[config.mk]
export PLATFORM = asap7
export DESIGN_NAME = drive_cmd_arbiter
export DESIGN_NICKNAME = d
export VERILOG_FILES = /design/src/rtl/drive_cmd_arbiter.sv
export SDC_FILE = /design/constraint.sdc
export NUM_CORES = 1
export LEC_CHECK = 0
export BUFFER_PORTS_ARGS = -buffer_cell BUFx2_ASAP7_75t_R
export CAP_MARGIN = 20
export CORE_UTILIZATION = 35
export CORNER = BC
export DETAILED_ROUTE_END_ITERATION = 8
export GPL_ROUTABILITY_DRIVEN = 0
export GPL_TIMING_DRIVEN = 0
export SLEW_MARGIN = 20
export SYNTH_ARGS = -nofsm -noshare
export SYNTH_HDL_FRONTEND = slang
export SYNTH_SLANG_ARGS = --single-unit
[constraint.sdc]
# times in ps, capacitances in fF
create_clock -name clk_50 -period 940 [get_ports clk_50]
set_input_delay 188 -clock clk_50 [delete_from_list [all_inputs] [get_ports clk_50]]
set_output_delay 188 -clock clk_50 [all_outputs]
set_load 2 [all_outputs]
[src/rtl/drive_cmd_arbiter.sv]
// Fixed-priority drive command arbiter with per-source leases, speed ramping,
// forced brake-to-zero before any direction change, and a latched e-stop.
//
// state  | meaning
// STOP   | motor idle, drive_cmd=STOP, speed 0
// RUN    | drive_cmd applied, speed ramps toward the live target speed
// BRAKE  | target direction differs, speed ramps down to 0 before STOP
// ESTOP  | latched emergency stop, strobes ignored until estop_clear
module drive_cmd_arbiter #(
   parameter int N_SRC     = 3,
   parameter int CMD_W     = 3,
   parameter int SPEED_W   = 2,
   parameter int LEASE_CYC = 5_000_000,
   parameter int RAMP_CYC  = 1_250_000
) (
   input  logic                       clk_50,
   input  logic                       reset,
   input  logic [N_SRC-1:0]           src_valid,
   input  logic [N_SRC*CMD_W-1:0]     src_cmd,
   input  logic [N_SRC*SPEED_W-1:0]   src_speed,
   input  logic                       estop,
   input  logic                       estop_clear,
   output logic [CMD_W-1:0]           drive_cmd,
   output logic [SPEED_W-1:0]         drive_speed,
   output logic [$clog2(N_SRC)-1:0]   active_src,
   output logic                       active_valid,
   output logic [1:0]                 state,
   output logic                       cmd_changed,
   output logic                       cmd_reject
);

   typedef enum logic [1:0] {
      ST_STOP  = 2'd0,
      ST_RUN   = 2'd1,
      ST_BRAKE = 2'd2,
      ST_ESTOP = 2'd3
   } state_t;

   localparam int IDX_W = $clog2(N_SRC);
   localparam int LW    = $clog2(LEASE_CYC + 1);
   localparam int RW    = (RAMP_CYC > 1) ? $clog2(RAMP_CYC) : 1;
   localparam logic [CMD_W-1:0] CMD_STOP   = '0;
   localparam logic [LW-1:0]    LEASE_LOAD = LW'(LEASE_CYC);
   localparam logic [RW-1:0]    RAMP_LOAD  = RW'(RAMP_CYC - 1);

   state_t               state_q, state_d;
   logic [CMD_W-1:0]     drive_cmd_q, drive_cmd_d;
   logic [SPEED_W-1:0]   speed_q, speed_d;
   logic [RW-1:0]        ramp_q, ramp_d;
   logic                 cmd_changed_q, cmd_changed_d;
   logic                 cmd_reject_q, cmd_reject_d;
   logic [LW-1:0]        lease_q [N_SRC];
   logic [LW-1:0]        lease_d [N_SRC];
   logic [CMD_W-1:0]     lcmd_q  [N_SRC];
   logic [CMD_W-1:0]     lcmd_d  [N_SRC];
   logic [SPEED_W-1:0]   lspd_q  [N_SRC];
   logic [SPEED_W-1:0]   lspd_d  [N_SRC];

   logic                 tgt_valid;
   logic [IDX_W-1:0]     tgt_idx;
   logic [CMD_W-1:0]     tgt_cmd;
   logic [SPEED_W-1:0]   tgt_spd;
   logic                 accept_en;

   function automatic logic code_ok(input logic [CMD_W-1:0] c);
      return (c <= CMD_W'(4));
   endfunction

   // Strobes are dropped on an estop edge and while latched in ESTOP.
   assign accept_en = !estop && (state_q != ST_ESTOP);

   always_comb begin
      cmd_reject_d = 1'b0;
      for (int i = 0; i < N_SRC; i++) begin
         lease_d[i] = lease_q[i];
         lcmd_d[i]  = lcmd_q[i];
         lspd_d[i]  = lspd_q[i];
         if (estop) begin
            lease_d[i] = '0;
         end else if (accept_en && src_valid[i] && code_ok(src_cmd[i*CMD_W +: CMD_W])) begin
            lease_d[i] = LEASE_LOAD;
            lcmd_d[i]  = src_cmd[i*CMD_W +: CMD_W];
            lspd_d[i]  = src_speed[i*SPEED_W +: SPEED_W];
         end else if (lease_q[i] != '0) begin
            lease_d[i] = lease_q[i] - LW'(1);
         end
         if (accept_en && src_valid[i] && !code_ok(src_cmd[i*CMD_W +: CMD_W]))
            cmd_reject_d = 1'b1;
      end
   end

   // Descending scan so the lowest-index live source wins.
   always_comb begin
      tgt_valid = 1'b0;
      tgt_idx   = '0;
      tgt_cmd   = CMD_STOP;
      tgt_spd   = '0;
      for (int i = N_SRC - 1; i >= 0; i--) begin
         if (lease_q[i] != '0) begin
            tgt_valid = 1'b1;
            tgt_idx   = IDX_W'(i);
            tgt_cmd   = lcmd_q[i];
            tgt_spd   = lspd_q[i];
         end
      end
   end

   always_ff @(posedge clk_50) begin
      if (reset) begin
         state_q       <= ST_STOP;
         drive_cmd_q   <= '0;
         speed_q       <= '0;
         ramp_q        <= '0;
         cmd_changed_q <= 1'b0;
         cmd_reject_q  <= 1'b0;
         for (int i = 0; i < N_SRC; i++) begin
            lease_q[i] <= '0;
            lcmd_q[i]  <= '0;
            lspd_q[i]  <= '0;
         end
      end else begin
         state_q       <= state_d;
         drive_cmd_q   <= drive_cmd_d;
         speed_q       <= speed_d;
         ramp_q        <= ramp_d;
         cmd_changed_q <= cmd_changed_d;
         cmd_reject_q  <= cmd_reject_d;
         for (int i = 0; i < N_SRC; i++) begin
            lease_q[i] <= lease_d[i];
            lcmd_q[i]  <= lcmd_d[i];
            lspd_q[i]  <= lspd_d[i];
         end
      end
   end

   always_comb begin
      state_d = state_q;
      if (estop) begin
         state_d = ST_ESTOP;
      end else begin
         case (state_q)
            ST_STOP:  if (tgt_cmd != CMD_STOP && tgt_spd != '0) state_d = ST_RUN;
            ST_RUN:   if (tgt_cmd != drive_cmd_q) state_d = ST_BRAKE;
            ST_BRAKE: begin
               if (tgt_cmd == drive_cmd_q) state_d = ST_RUN;
               else if (speed_q == '0)     state_d = ST_STOP;
            end
            ST_ESTOP: if (estop_clear) state_d = ST_STOP;
            default:  state_d = ST_STOP;
         endcase
      end
   end

   always_comb begin
      drive_cmd_d = drive_cmd_q;
      speed_d     = speed_q;
      ramp_d      = (ramp_q == '0) ? ramp_q : ramp_q - RW'(1);
      if (state_d == ST_ESTOP) begin
         drive_cmd_d = CMD_STOP;
         speed_d     = '0;
      end else begin
         case (state_q)
            ST_STOP: if (state_d == ST_RUN) drive_cmd_d = tgt_cmd;
            ST_RUN: begin
               if (state_d == ST_RUN && ramp_q == '0) begin
                  ramp_d = RAMP_LOAD;
                  if (speed_q < tgt_spd)      speed_d = speed_q + SPEED_W'(1);
                  else if (speed_q > tgt_spd) speed_d = speed_q - SPEED_W'(1);
               end
            end
            ST_BRAKE: begin
               if (state_d == ST_STOP) begin
                  drive_cmd_d = CMD_STOP;
               end else if (state_d == ST_BRAKE && ramp_q == '0) begin
                  ramp_d  = RAMP_LOAD;
                  speed_d = speed_q - SPEED_W'(1);
               end
            end
            default: ;
         endcase
      end
      if (state_d != state_q) ramp_d = RAMP_LOAD;
      cmd_changed_d = (drive_cmd_d != drive_cmd_q);
   end

   assign drive_cmd    = drive_cmd_q;
   assign drive_speed  = speed_q;
   assign active_src   = tgt_idx;
   assign active_valid = tgt_valid;
   assign state        = state_q;
   assign cmd_changed  = cmd_changed_q;
   assign cmd_reject   = cmd_reject_q;

endmodule
==> results of run 1 <==
==> cell usage after synthesis, drive strengths merged <==
| library cell | instances |
|---|---|
| AOI21 | 36 |
| AOI221 | 1 |
| AOI211 | 5 |
| OAI22 | 6 |
| AO31 | 3 |
| AO221 | 3 |
| AND4 | 32 |
| XNOR2 | 52 |
| OR2 | 5 |
| OA211 | 13 |
| OR4 | 6 |
| AOI22 | 2 |
| OAI21 | 9 |
| AND3 | 58 |
| BUF | 22 |
| XOR2 | 6 |
| NAND2 | 24 |
| AO211 | 3 |
| NAND3 | 5 |
| OA21 | 62 |
| AND5 | 9 |
| INV | 32 |
| AO22 | 1 |
| OA31 | 5 |
| DFFHQN | 114 |
| NOR3 | 1 |
| AO32 | 1 |
| AO21 | 13 |
| AND2 | 78 |
| OA222 | 1 |
| NOR2 | 26 |
| OR3 | 10 |
==> final timing paths <==
path	slack [ps]	to	from
worst max-delay path	495	active_src[1]	lease_q[0][0]$_SDFFE_PP0P_
worst min-delay path	46	lease_q[0][46]$_SDFFE_PP0P_	lease_q[0][46]$_SDFFE_PP0P_
worst max register to register	591	drive_speed[1]$_SDFFE_PP0P_	lease_q[0][25]$_SDFFE_PP0P_
worst min register to register	46	lease_q[0][46]$_SDFFE_PP0P_	lease_q[0][46]$_SDFFE_PP0P_
==> registers in the layout, indices dropped and copies added, names as in the netlist <==
| register | cells |
|---|---|
| lease_q | 69 |
| ramp_q | 21 |
| lcmd_q | 9 |
| lspd_q | 6 |
| drive_cmd | 3 |
| drive_speed | 2 |
| state | 2 |
| cmd_changed | 1 |
| cmd_reject | 1 |
==> metrics by stage <==
| stage | util | hold slack (ps) | worst slack [ps] | area (um^2) |
|---|---|---|---|---|
| 4_1_cts | 0.402 | 45.7 | 495 | 102 |
| 3_3_place_gp | 0.375 | 43.3 | 564 | 95.6 |
| 2_1_floorplan | - | 42.0 | 584 | 89.8 |
| 5_1_grt | 0.402 | 46.8 | 487 | 102 |
| 6_report | 0.402 | 45.5 | 495 | 102 |
| 3_5_place_dp | 0.375 | 44.7 | 562 | 95.6 |
==> logic make-up after synthesis <==
group | after synthesis | share of synthesized area
and+or+nand+nor | 254 | 0.266
AOI/OAI and AO/OA | 164 | 0.221
DFF | 114 | 0.370
buffers and inverters | 54 | 0.0388
xor gates and xnor gates | 58 | 0.104
==> area by class of cell <==
cell class                 count  area share
buffer                        22      0.0202
clock buffer                  23      0.0550
clock inverter                 9      0.0105
inverter                      32      0.0138
multi-input combinational    476       0.519
sequential                   114       0.325
tap                          118      0.0336
timing repair buffer          32      0.0228
==> routing by layer <==
metal | global-route usage | wire length (um)
M7 | 0 | 0
M6 | 0 | 0
M5 | 0.0211 | 43
M4 | 0.0146 | 76
M3 | 0.127 | 796
M2 | 0.147 | 716
==> worst reg2reg max path, stage delays in order, from the launching register on <==
cell and delay (ps):
DFFHQNx1_ASAP7_75t_R 47, AND5x2_ASAP7_75t_R 36, AND4x2_ASAP7_75t_R 34, AND3x4_ASAP7_75t_R 23, BUFx6f_ASAP7_75t_R 14, AO221x2_ASAP7_75t_R 28, AO211x2_ASAP7_75t_R 24, AND4x1_ASAP7_75t_R 26
OA211x2_ASAP7_75t_R 23, BUFx6f_ASAP7_75t_R 15, AO32x1_ASAP7_75t_R 23, AND5x1_ASAP7_75t_R 30, OA21x2_ASAP7_75t_R 16
==> results_dict.tcl, run 1 <==
set metrics [dict create \
    final_max_slew_viol_count 0 \
    finalSetupTns_ps 0 \
    critical_path.most_common_cell "AND3x1_ASAP7_75t_R" \
    post_drt_via_cell_ratio 7.01 \
    crit_family "simple AND/OR/NAND/NOR gates" \
    synth.yosys.warnings 4 \
    setup.worst_path.class "flip-flop to output pin" \
    crit_path_start_kind "flip-flop" \
    postSynthRegisterBits 114 \
    drt_first_iter_violations 79 \
    clk-insertion-delay-late_ps 63 \
    grt_max_degree 17 \
    status "completed" \
    yosysTopAreaCell "DFFHQNx1_ASAP7_75t_R" \
    n_antenna_cell 0 \
    layout_commonest_cell "DFFHQNx1_ASAP7_75t_R" \
    setup_violations 0 \
    highest_count_cells_in_the_layout_ignoring_fill_and_taps "DFFHQNx1_ASAP7_75t_R (114), AND2x2_ASAP7_75t_R (78), OA21x2_ASAP7_75t_R (62)" \
    post_route_cells_drive_above_1_share 0.465 \
    cts-root-to-sink-buffers 2 \
    layout.filler_cells 1206 \
    final.period_utilization 0.473 \
    post_cts_resized 0 \
    synthCells 644 \
    cts.clk_slew.worst_paths_ps 12 \
    grt_pass1_vias 5595 \
    port_buffers 32 \
    initial_core_util 0.353 \
    finish.net_count 717 \
    cts_sinks 114 \
    critPathMaxFanout 6 \
    avgSynthCellArea_um2 0.139 \
    cts.hold.buffers_added 0 \
    antenna_violating_nets_post_route 0 \
    worstHoldPathCells 1 \
    cts.htree.levels 4 \
    max-cap-violations 0 \
    ios 34 \
    hpwlAfterDp_mm 1.25 \
    postCtsSetupRepairBufs 0 \
    tritoncts "done" \
    die_area_um2 325 \
    synthTopCellsByArea "DFFHQNx1_ASAP7_75t_R (37%), XNOR2x2_ASAP7_75t_R (9.3%), AND2x2_ASAP7_75t_R (7.6%), OA21x2_ASAP7_75t_R (7.0%), AND3x1_ASAP7_75t_R (5.6%)" \
    fin_cells 826 \
    chipHeight_um 18.0 \
    grt_setup_unrepaired "no" \
    placeableCoreArea_um2 255 \
    worst_reg2reg_path_length_in_cells 12 \
    slew-limit-headroom 0.807 \
    tritoncts.num_buffers 17 \
    fin_hold_viols 0 \
    floorplan.rows 59 \
    yosysTopAreaCellShare 0.370 \
    gr-usage-all-layers 0.0634 \
    cp-end-kind "output pin" \
    timing.clock.skew_ps 4.73 \
    final-seq-area_um2 33.2 \
    drt_pass_1_iters 4 \
    path_depth 7 \
    cp.buffers_inverters 1 \
    routed_wire_length_per_instance_um 1.98 \
    place.detailed.instances 794 \
    dr_vias 5789 \
    post-route-drc-count 0 \
    synth-seq-area-share 0.370 \
    wl_mm 1.63 \
    cp_data_arrival_time_ps 257 \
    synth_area_um2 89.8 \
    synth_fp_nets 666 \
    fin_crit_ps 445 \
    timing.critical_path.slowest_cell_delay_ps 47 \
    min-delay-path-class "flip-flop to flip-flop" \
    netlist-cell-type-count 44 \
    timing.critical_path.cells "AND5x1 > AND3x1 > AND3x1 > NAND2x1 > NOR2x1 > AND2x2 > BUFx2" \
    worstMarginPinSlew_ps 61.6 \
    multi_input_comb_area_um2 53.1 \
    grt_pass1_wl_mm 2.67 \
    total_global_routing_overflow 0 \
    cts.root.buffer_cell "BUFx4_ASAP7_75t_R" \
    critical_path_required_ps 752 \
    max_freq_mhz 2250 \
    critPathSlowestCell "DFFHQNx1_ASAP7_75t_R" \
    die_x_um 18.0 \
    syn2layout_area_growth_pct 13.9 \
]
Power of run 1 is not shown: default switching activity piles up to over one toggle a cycle in this logic, so the estimate is an artifact.
==> inputs of run 2 (changes only) <==
--- a/config.mk
+++ b/config.mk
@@ -5,6 +5,7 @@
 export SDC_FILE = /design/constraint.sdc
 export NUM_CORES = 1
 export LEC_CHECK = 0
+export ABC_AREA = 1
 export BUFFER_PORTS_ARGS = -buffer_cell BUFx2_ASAP7_75t_R
 export CAP_MARGIN = 20
 export CORE_UTILIZATION = 35
==> constraint.sdc (replaced) <==
# times in ps, capacitances in fF
create_clock -name clk_50 -period 383 [get_ports clk_50]
set_input_delay 76.6 -clock clk_50 [delete_from_list [all_inputs] [get_ports clk_50]]
set_output_delay 76.6 -clock clk_50 [all_outputs]
set_load 2 [all_outputs]
==> run 2 against run 1 <==
Net effect: sequential cell count unchanged; die area is 4.9% higher; core utilization is 0.12 points lower; register-to-register slack got worse by 570 ps; sequential share of layout area is 1.3 points lower; final cell count increased by 13%.
==> results_dict.tcl, run 2 <==
set metrics [dict create \
    status "completed" \
    p_leak_nw 68.9 \
    cts-root-to-sink-buffers 2 \
    timing.clock.skew_ps 4.02 \
    cts.root.buffer_cell "BUFx4_ASAP7_75t_R" \
    worst_reg2reg_path_length_in_cells 18 \
    chipHeight_um 18.5 \
    cp-end-kind "output pin" \
    setup_violations 0 \
    synthCells 751 \
    cts_sinks 114 \
    synthTopCellsByArea "DFFHQNx1_ASAP7_75t_R (35%), NOR2x1_ASAP7_75t_R (9.8%), OA21x2_ASAP7_75t_R (7.4%), AOI21x1_ASAP7_75t_R (6.4%), NAND2x1_ASAP7_75t_R (5.9%)" \
    synth_ff_type "DFFHQNx1_ASAP7_75t_R" \
    dr_vias 6069 \
    power.density_nw_per_um2 31500 \
    min-delay-path-class "primary input to flip-flop" \
    worstMarginPinSlew_ps 70.7 \
    grt_max_degree 17 \
    synth-seq-area-share 0.351 \
    irDropWorstVdd_mv 10.7 \
    finalSetupTns_ps 0 \
    die_x_um 18.5 \
    worstHoldEndpoint "lspd_q[0][4]$_SDFFE_PP0P_" \
    synth_fp_nets 773 \
    die_area_um2 341 \
    drt_first_iter_violations 103 \
    critPathMaxFanout 10 \
    initial_core_util 0.356 \
    post-route-drc-count 0 \
    yosysTopAreaCellShare 0.351 \
    fin_crit_ps 359 \
    timing.reg2reg.setup_slack_ps 26 \
    post_cts_resized 0 \
    n_antenna_cell 0 \
    crit_path_start_kind "flip-flop" \
    wl_m3_um 794 \
    async_reset_ff_frac 0 \
    total_global_routing_overflow 0 \
    postCtsSetupRepairBufs 0 \
    ios 34 \
    grt_setup_unrepaired "no" \
    synth_top_cells_by_count "DFFHQNx1_ASAP7_75t_R (114), NOR2x1_ASAP7_75t_R (106), INVx1_ASAP7_75t_R (80), OA21x2_ASAP7_75t_R (69), NAND2x1_ASAP7_75t_R (64)" \
    tritoncts "done" \
    final.period_utilization 0.938 \
    worst_slack_ps 23.6 \
    hpwlAfterDp_mm 1.29 \
    avgSynthCellArea_um2 0.126 \
    drt_pass_1_iters 3 \
    setup.worst_path.class "flip-flop to output pin" \
    wl_m4_um 74 \
    synth.most_common_cell "DFFHQNx1_ASAP7_75t_R" \
    final_max_slew_viol_count 0 \
    grt_pass1_vias 5844 \
    largest_register_ff_count 69 \
    cts.hold.buffers_added 0 \
    place_worst_setup_slack_ps 27.2 \
    syn2layout_area_growth_pct 12.4 \
    postSynthRegisterBits 114 \
    top_regs "lease_q: 69 flops, ramp_q: 21 flops, lcmd_q: 9 flops" \
    post_drt_via_cell_ratio 6.50 \
    highest_count_cells_in_the_layout_ignoring_fill_and_taps "DFFHQNx1_ASAP7_75t_R (114), NOR2x1_ASAP7_75t_R (106), INVx1_ASAP7_75t_R (80)" \
    max_freq_mhz 2780 \
    synth.yosys.warnings 4 \
    placeableCoreArea_um2 266 \
    slew-limit-headroom 0.779 \
    max-cap-violations 0 \
    top_register "lease_q" \
    post_route_cells_drive_above_1_share 0.321 \
    grt_pass1_wl_mm 2.75 \
    finish.net_count 824 \
    layout_commonest_cell "DFFHQNx1_ASAP7_75t_R" \
    port_buffers 32 \
    routed_wire_length_per_instance_um 1.79 \
    gr-usage-all-layers 0.0623 \
    worstHoldPathCells 2 \
    cp_data_arrival_time_ps 283 \
    critical_path_required_ps 306 \
    timing.hold.worst.start "src_speed[4]" \
    wl_mm 1.67 \
    floorplan.rows 60 \
    cts.clk_slew.worst_paths_ps 11 \
    worstReg2RegStart "lease_q[0][31]$_SDFFE_PP0P_" \
    cts.htree.levels 4 \
    fin_hold_viols 0 \
    tritoncts.num_buffers 17 \
    yosysTopAreaCell "DFFHQNx1_ASAP7_75t_R" \
    synth_area_um2 94.8 \
    antenna_violating_nets_post_route 0 \
    netlist-cell-type-count 35 \
    endpoint_of_the_most_critical_register_to_register_path "cmd_changed$_SDFF_PP0_" \
    wl_m2_um 734 \
    clk-insertion-delay-late_ps 63 \
]
[run 2: cell types whose count changed in the layout (fill, tap and decap cells not counted), moves of 11 or more]
cell	delta
AND2x2_ASAP7_75t_R	-43
AND3x1_ASAP7_75t_R	-18
AND4x1_ASAP7_75t_R	-26
AO21x1_ASAP7_75t_R	+21
AOI21x1_ASAP7_75t_R	+16
INVx1_ASAP7_75t_R	+49
NAND2x1_ASAP7_75t_R	+40
NAND2x2_ASAP7_75t_R	+14
NOR2x1_ASAP7_75t_R	+80
NOR2x2_ASAP7_75t_R	+11
OAI21x1_ASAP7_75t_R	+18
XNOR2x2_ASAP7_75t_R	-45
[run 2: worst max-delay path: stages, from the launching register on]
cell and delay [ps]:
DFFHQNx1_ASAP7_75t_R 46, NAND2x1_ASAP7_75t_R 19, NOR2x2_ASAP7_75t_R 15, NAND2x2_ASAP7_75t_R 17, NOR2x2_ASAP7_75t_R 19, INVx3_ASAP7_75t_R 12, NOR2x2_ASAP7_75t_R 15, INVx1_ASAP7_75t_R 12
BUFx2_ASAP7_75t_R 24, AND3x1_ASAP7_75t_R 21, BUFx2_ASAP7_75t_R 16
[run 2: area by class of cell]
| type | count | area, um^2 |
|---|---|---|
| Sequential cell | 114 | 33.2 |
| Fill cell | 1317 | 159 |
| Buffer | 21 | 2.03 |
| Tap cell | 120 | 3.50 |
| Clock inverter | 4 | 0.321 |
| Timing Repair Buffer | 32 | 2.33 |
| Clock buffer | 26 | 5.57 |
| Inverter | 86 | 3.91 |
| Multi-Input combinational cell | 530 | 55.6 |
[run 2: cell families after synthesis]
family | share of synthesized area
buf+inv | 0.0626
xor+xnor | 0.0321
simple gates | 0.325
flops | 0.351
compound gates | 0.229
[run 2: where the power goes]
group	total, mW	internal (mW)	switching (mW)
clock	0.615	0.413	0.202
sequential	0.814	0.676	0.137
combinational	1.93	0.809	1.12
total	3.36	1.90	1.46
[run 2: per-stage QoR]
stage | hold WS, ps | instances | total power, mW | area, um^2 | utilization
after floorplan | 41.1 | 751 | 2.60 | 94.8 | -
after global placement | 42.6 | 903 | 2.76 | 101 | 0.378
final | 31.2 | 933 | 3.36 | 107 | 0.401
after global routing | 28.1 | 933 | 3.49 | 107 | 0.401
after detailed placement | 43.0 | 903 | 2.77 | 101 | 0.378
after CTS | 29.0 | 933 | 3.38 | 107 | 0.401
[run 2: metal layers]
layer	track usage	share of wire	vias to the layer above
M1	-	-	2572
M2	0.146	0.44	3285
M3	0.120	0.48	168
M4	0.0143	0.044	42
M5	0.0240	0.038	2
M6	0	0	0
M7	0	0	-
[run 2: how the worst max path moves through the flow]
stage	cells past startpoint	slack, ps	start	to
2_1_floorplan	18	51	lease_q[0][46]$_SDFFE_PP0P_	cmd_changed$_SDFF_PP0_
3_3_place_gp	18	27	lease_q[0][31]$_SDFFE_PP0P_	ramp_q[20]$_SDFF_PP0_
3_5_place_dp	18	27	lease_q[0][31]$_SDFFE_PP0P_	ramp_q[1]$_SDFF_PP0_
4_1_cts	10	20	lease_q[0][46]$_SDFFE_PP0P_	active_src[1]
5_1_grt	18	7	lease_q[0][31]$_SDFFE_PP0P_	cmd_changed$_SDFF_PP0_
6_report	10	24	lease_q[0][46]$_SDFFE_PP0P_	active_src[1]
Power figures use the tool's default switching activity.
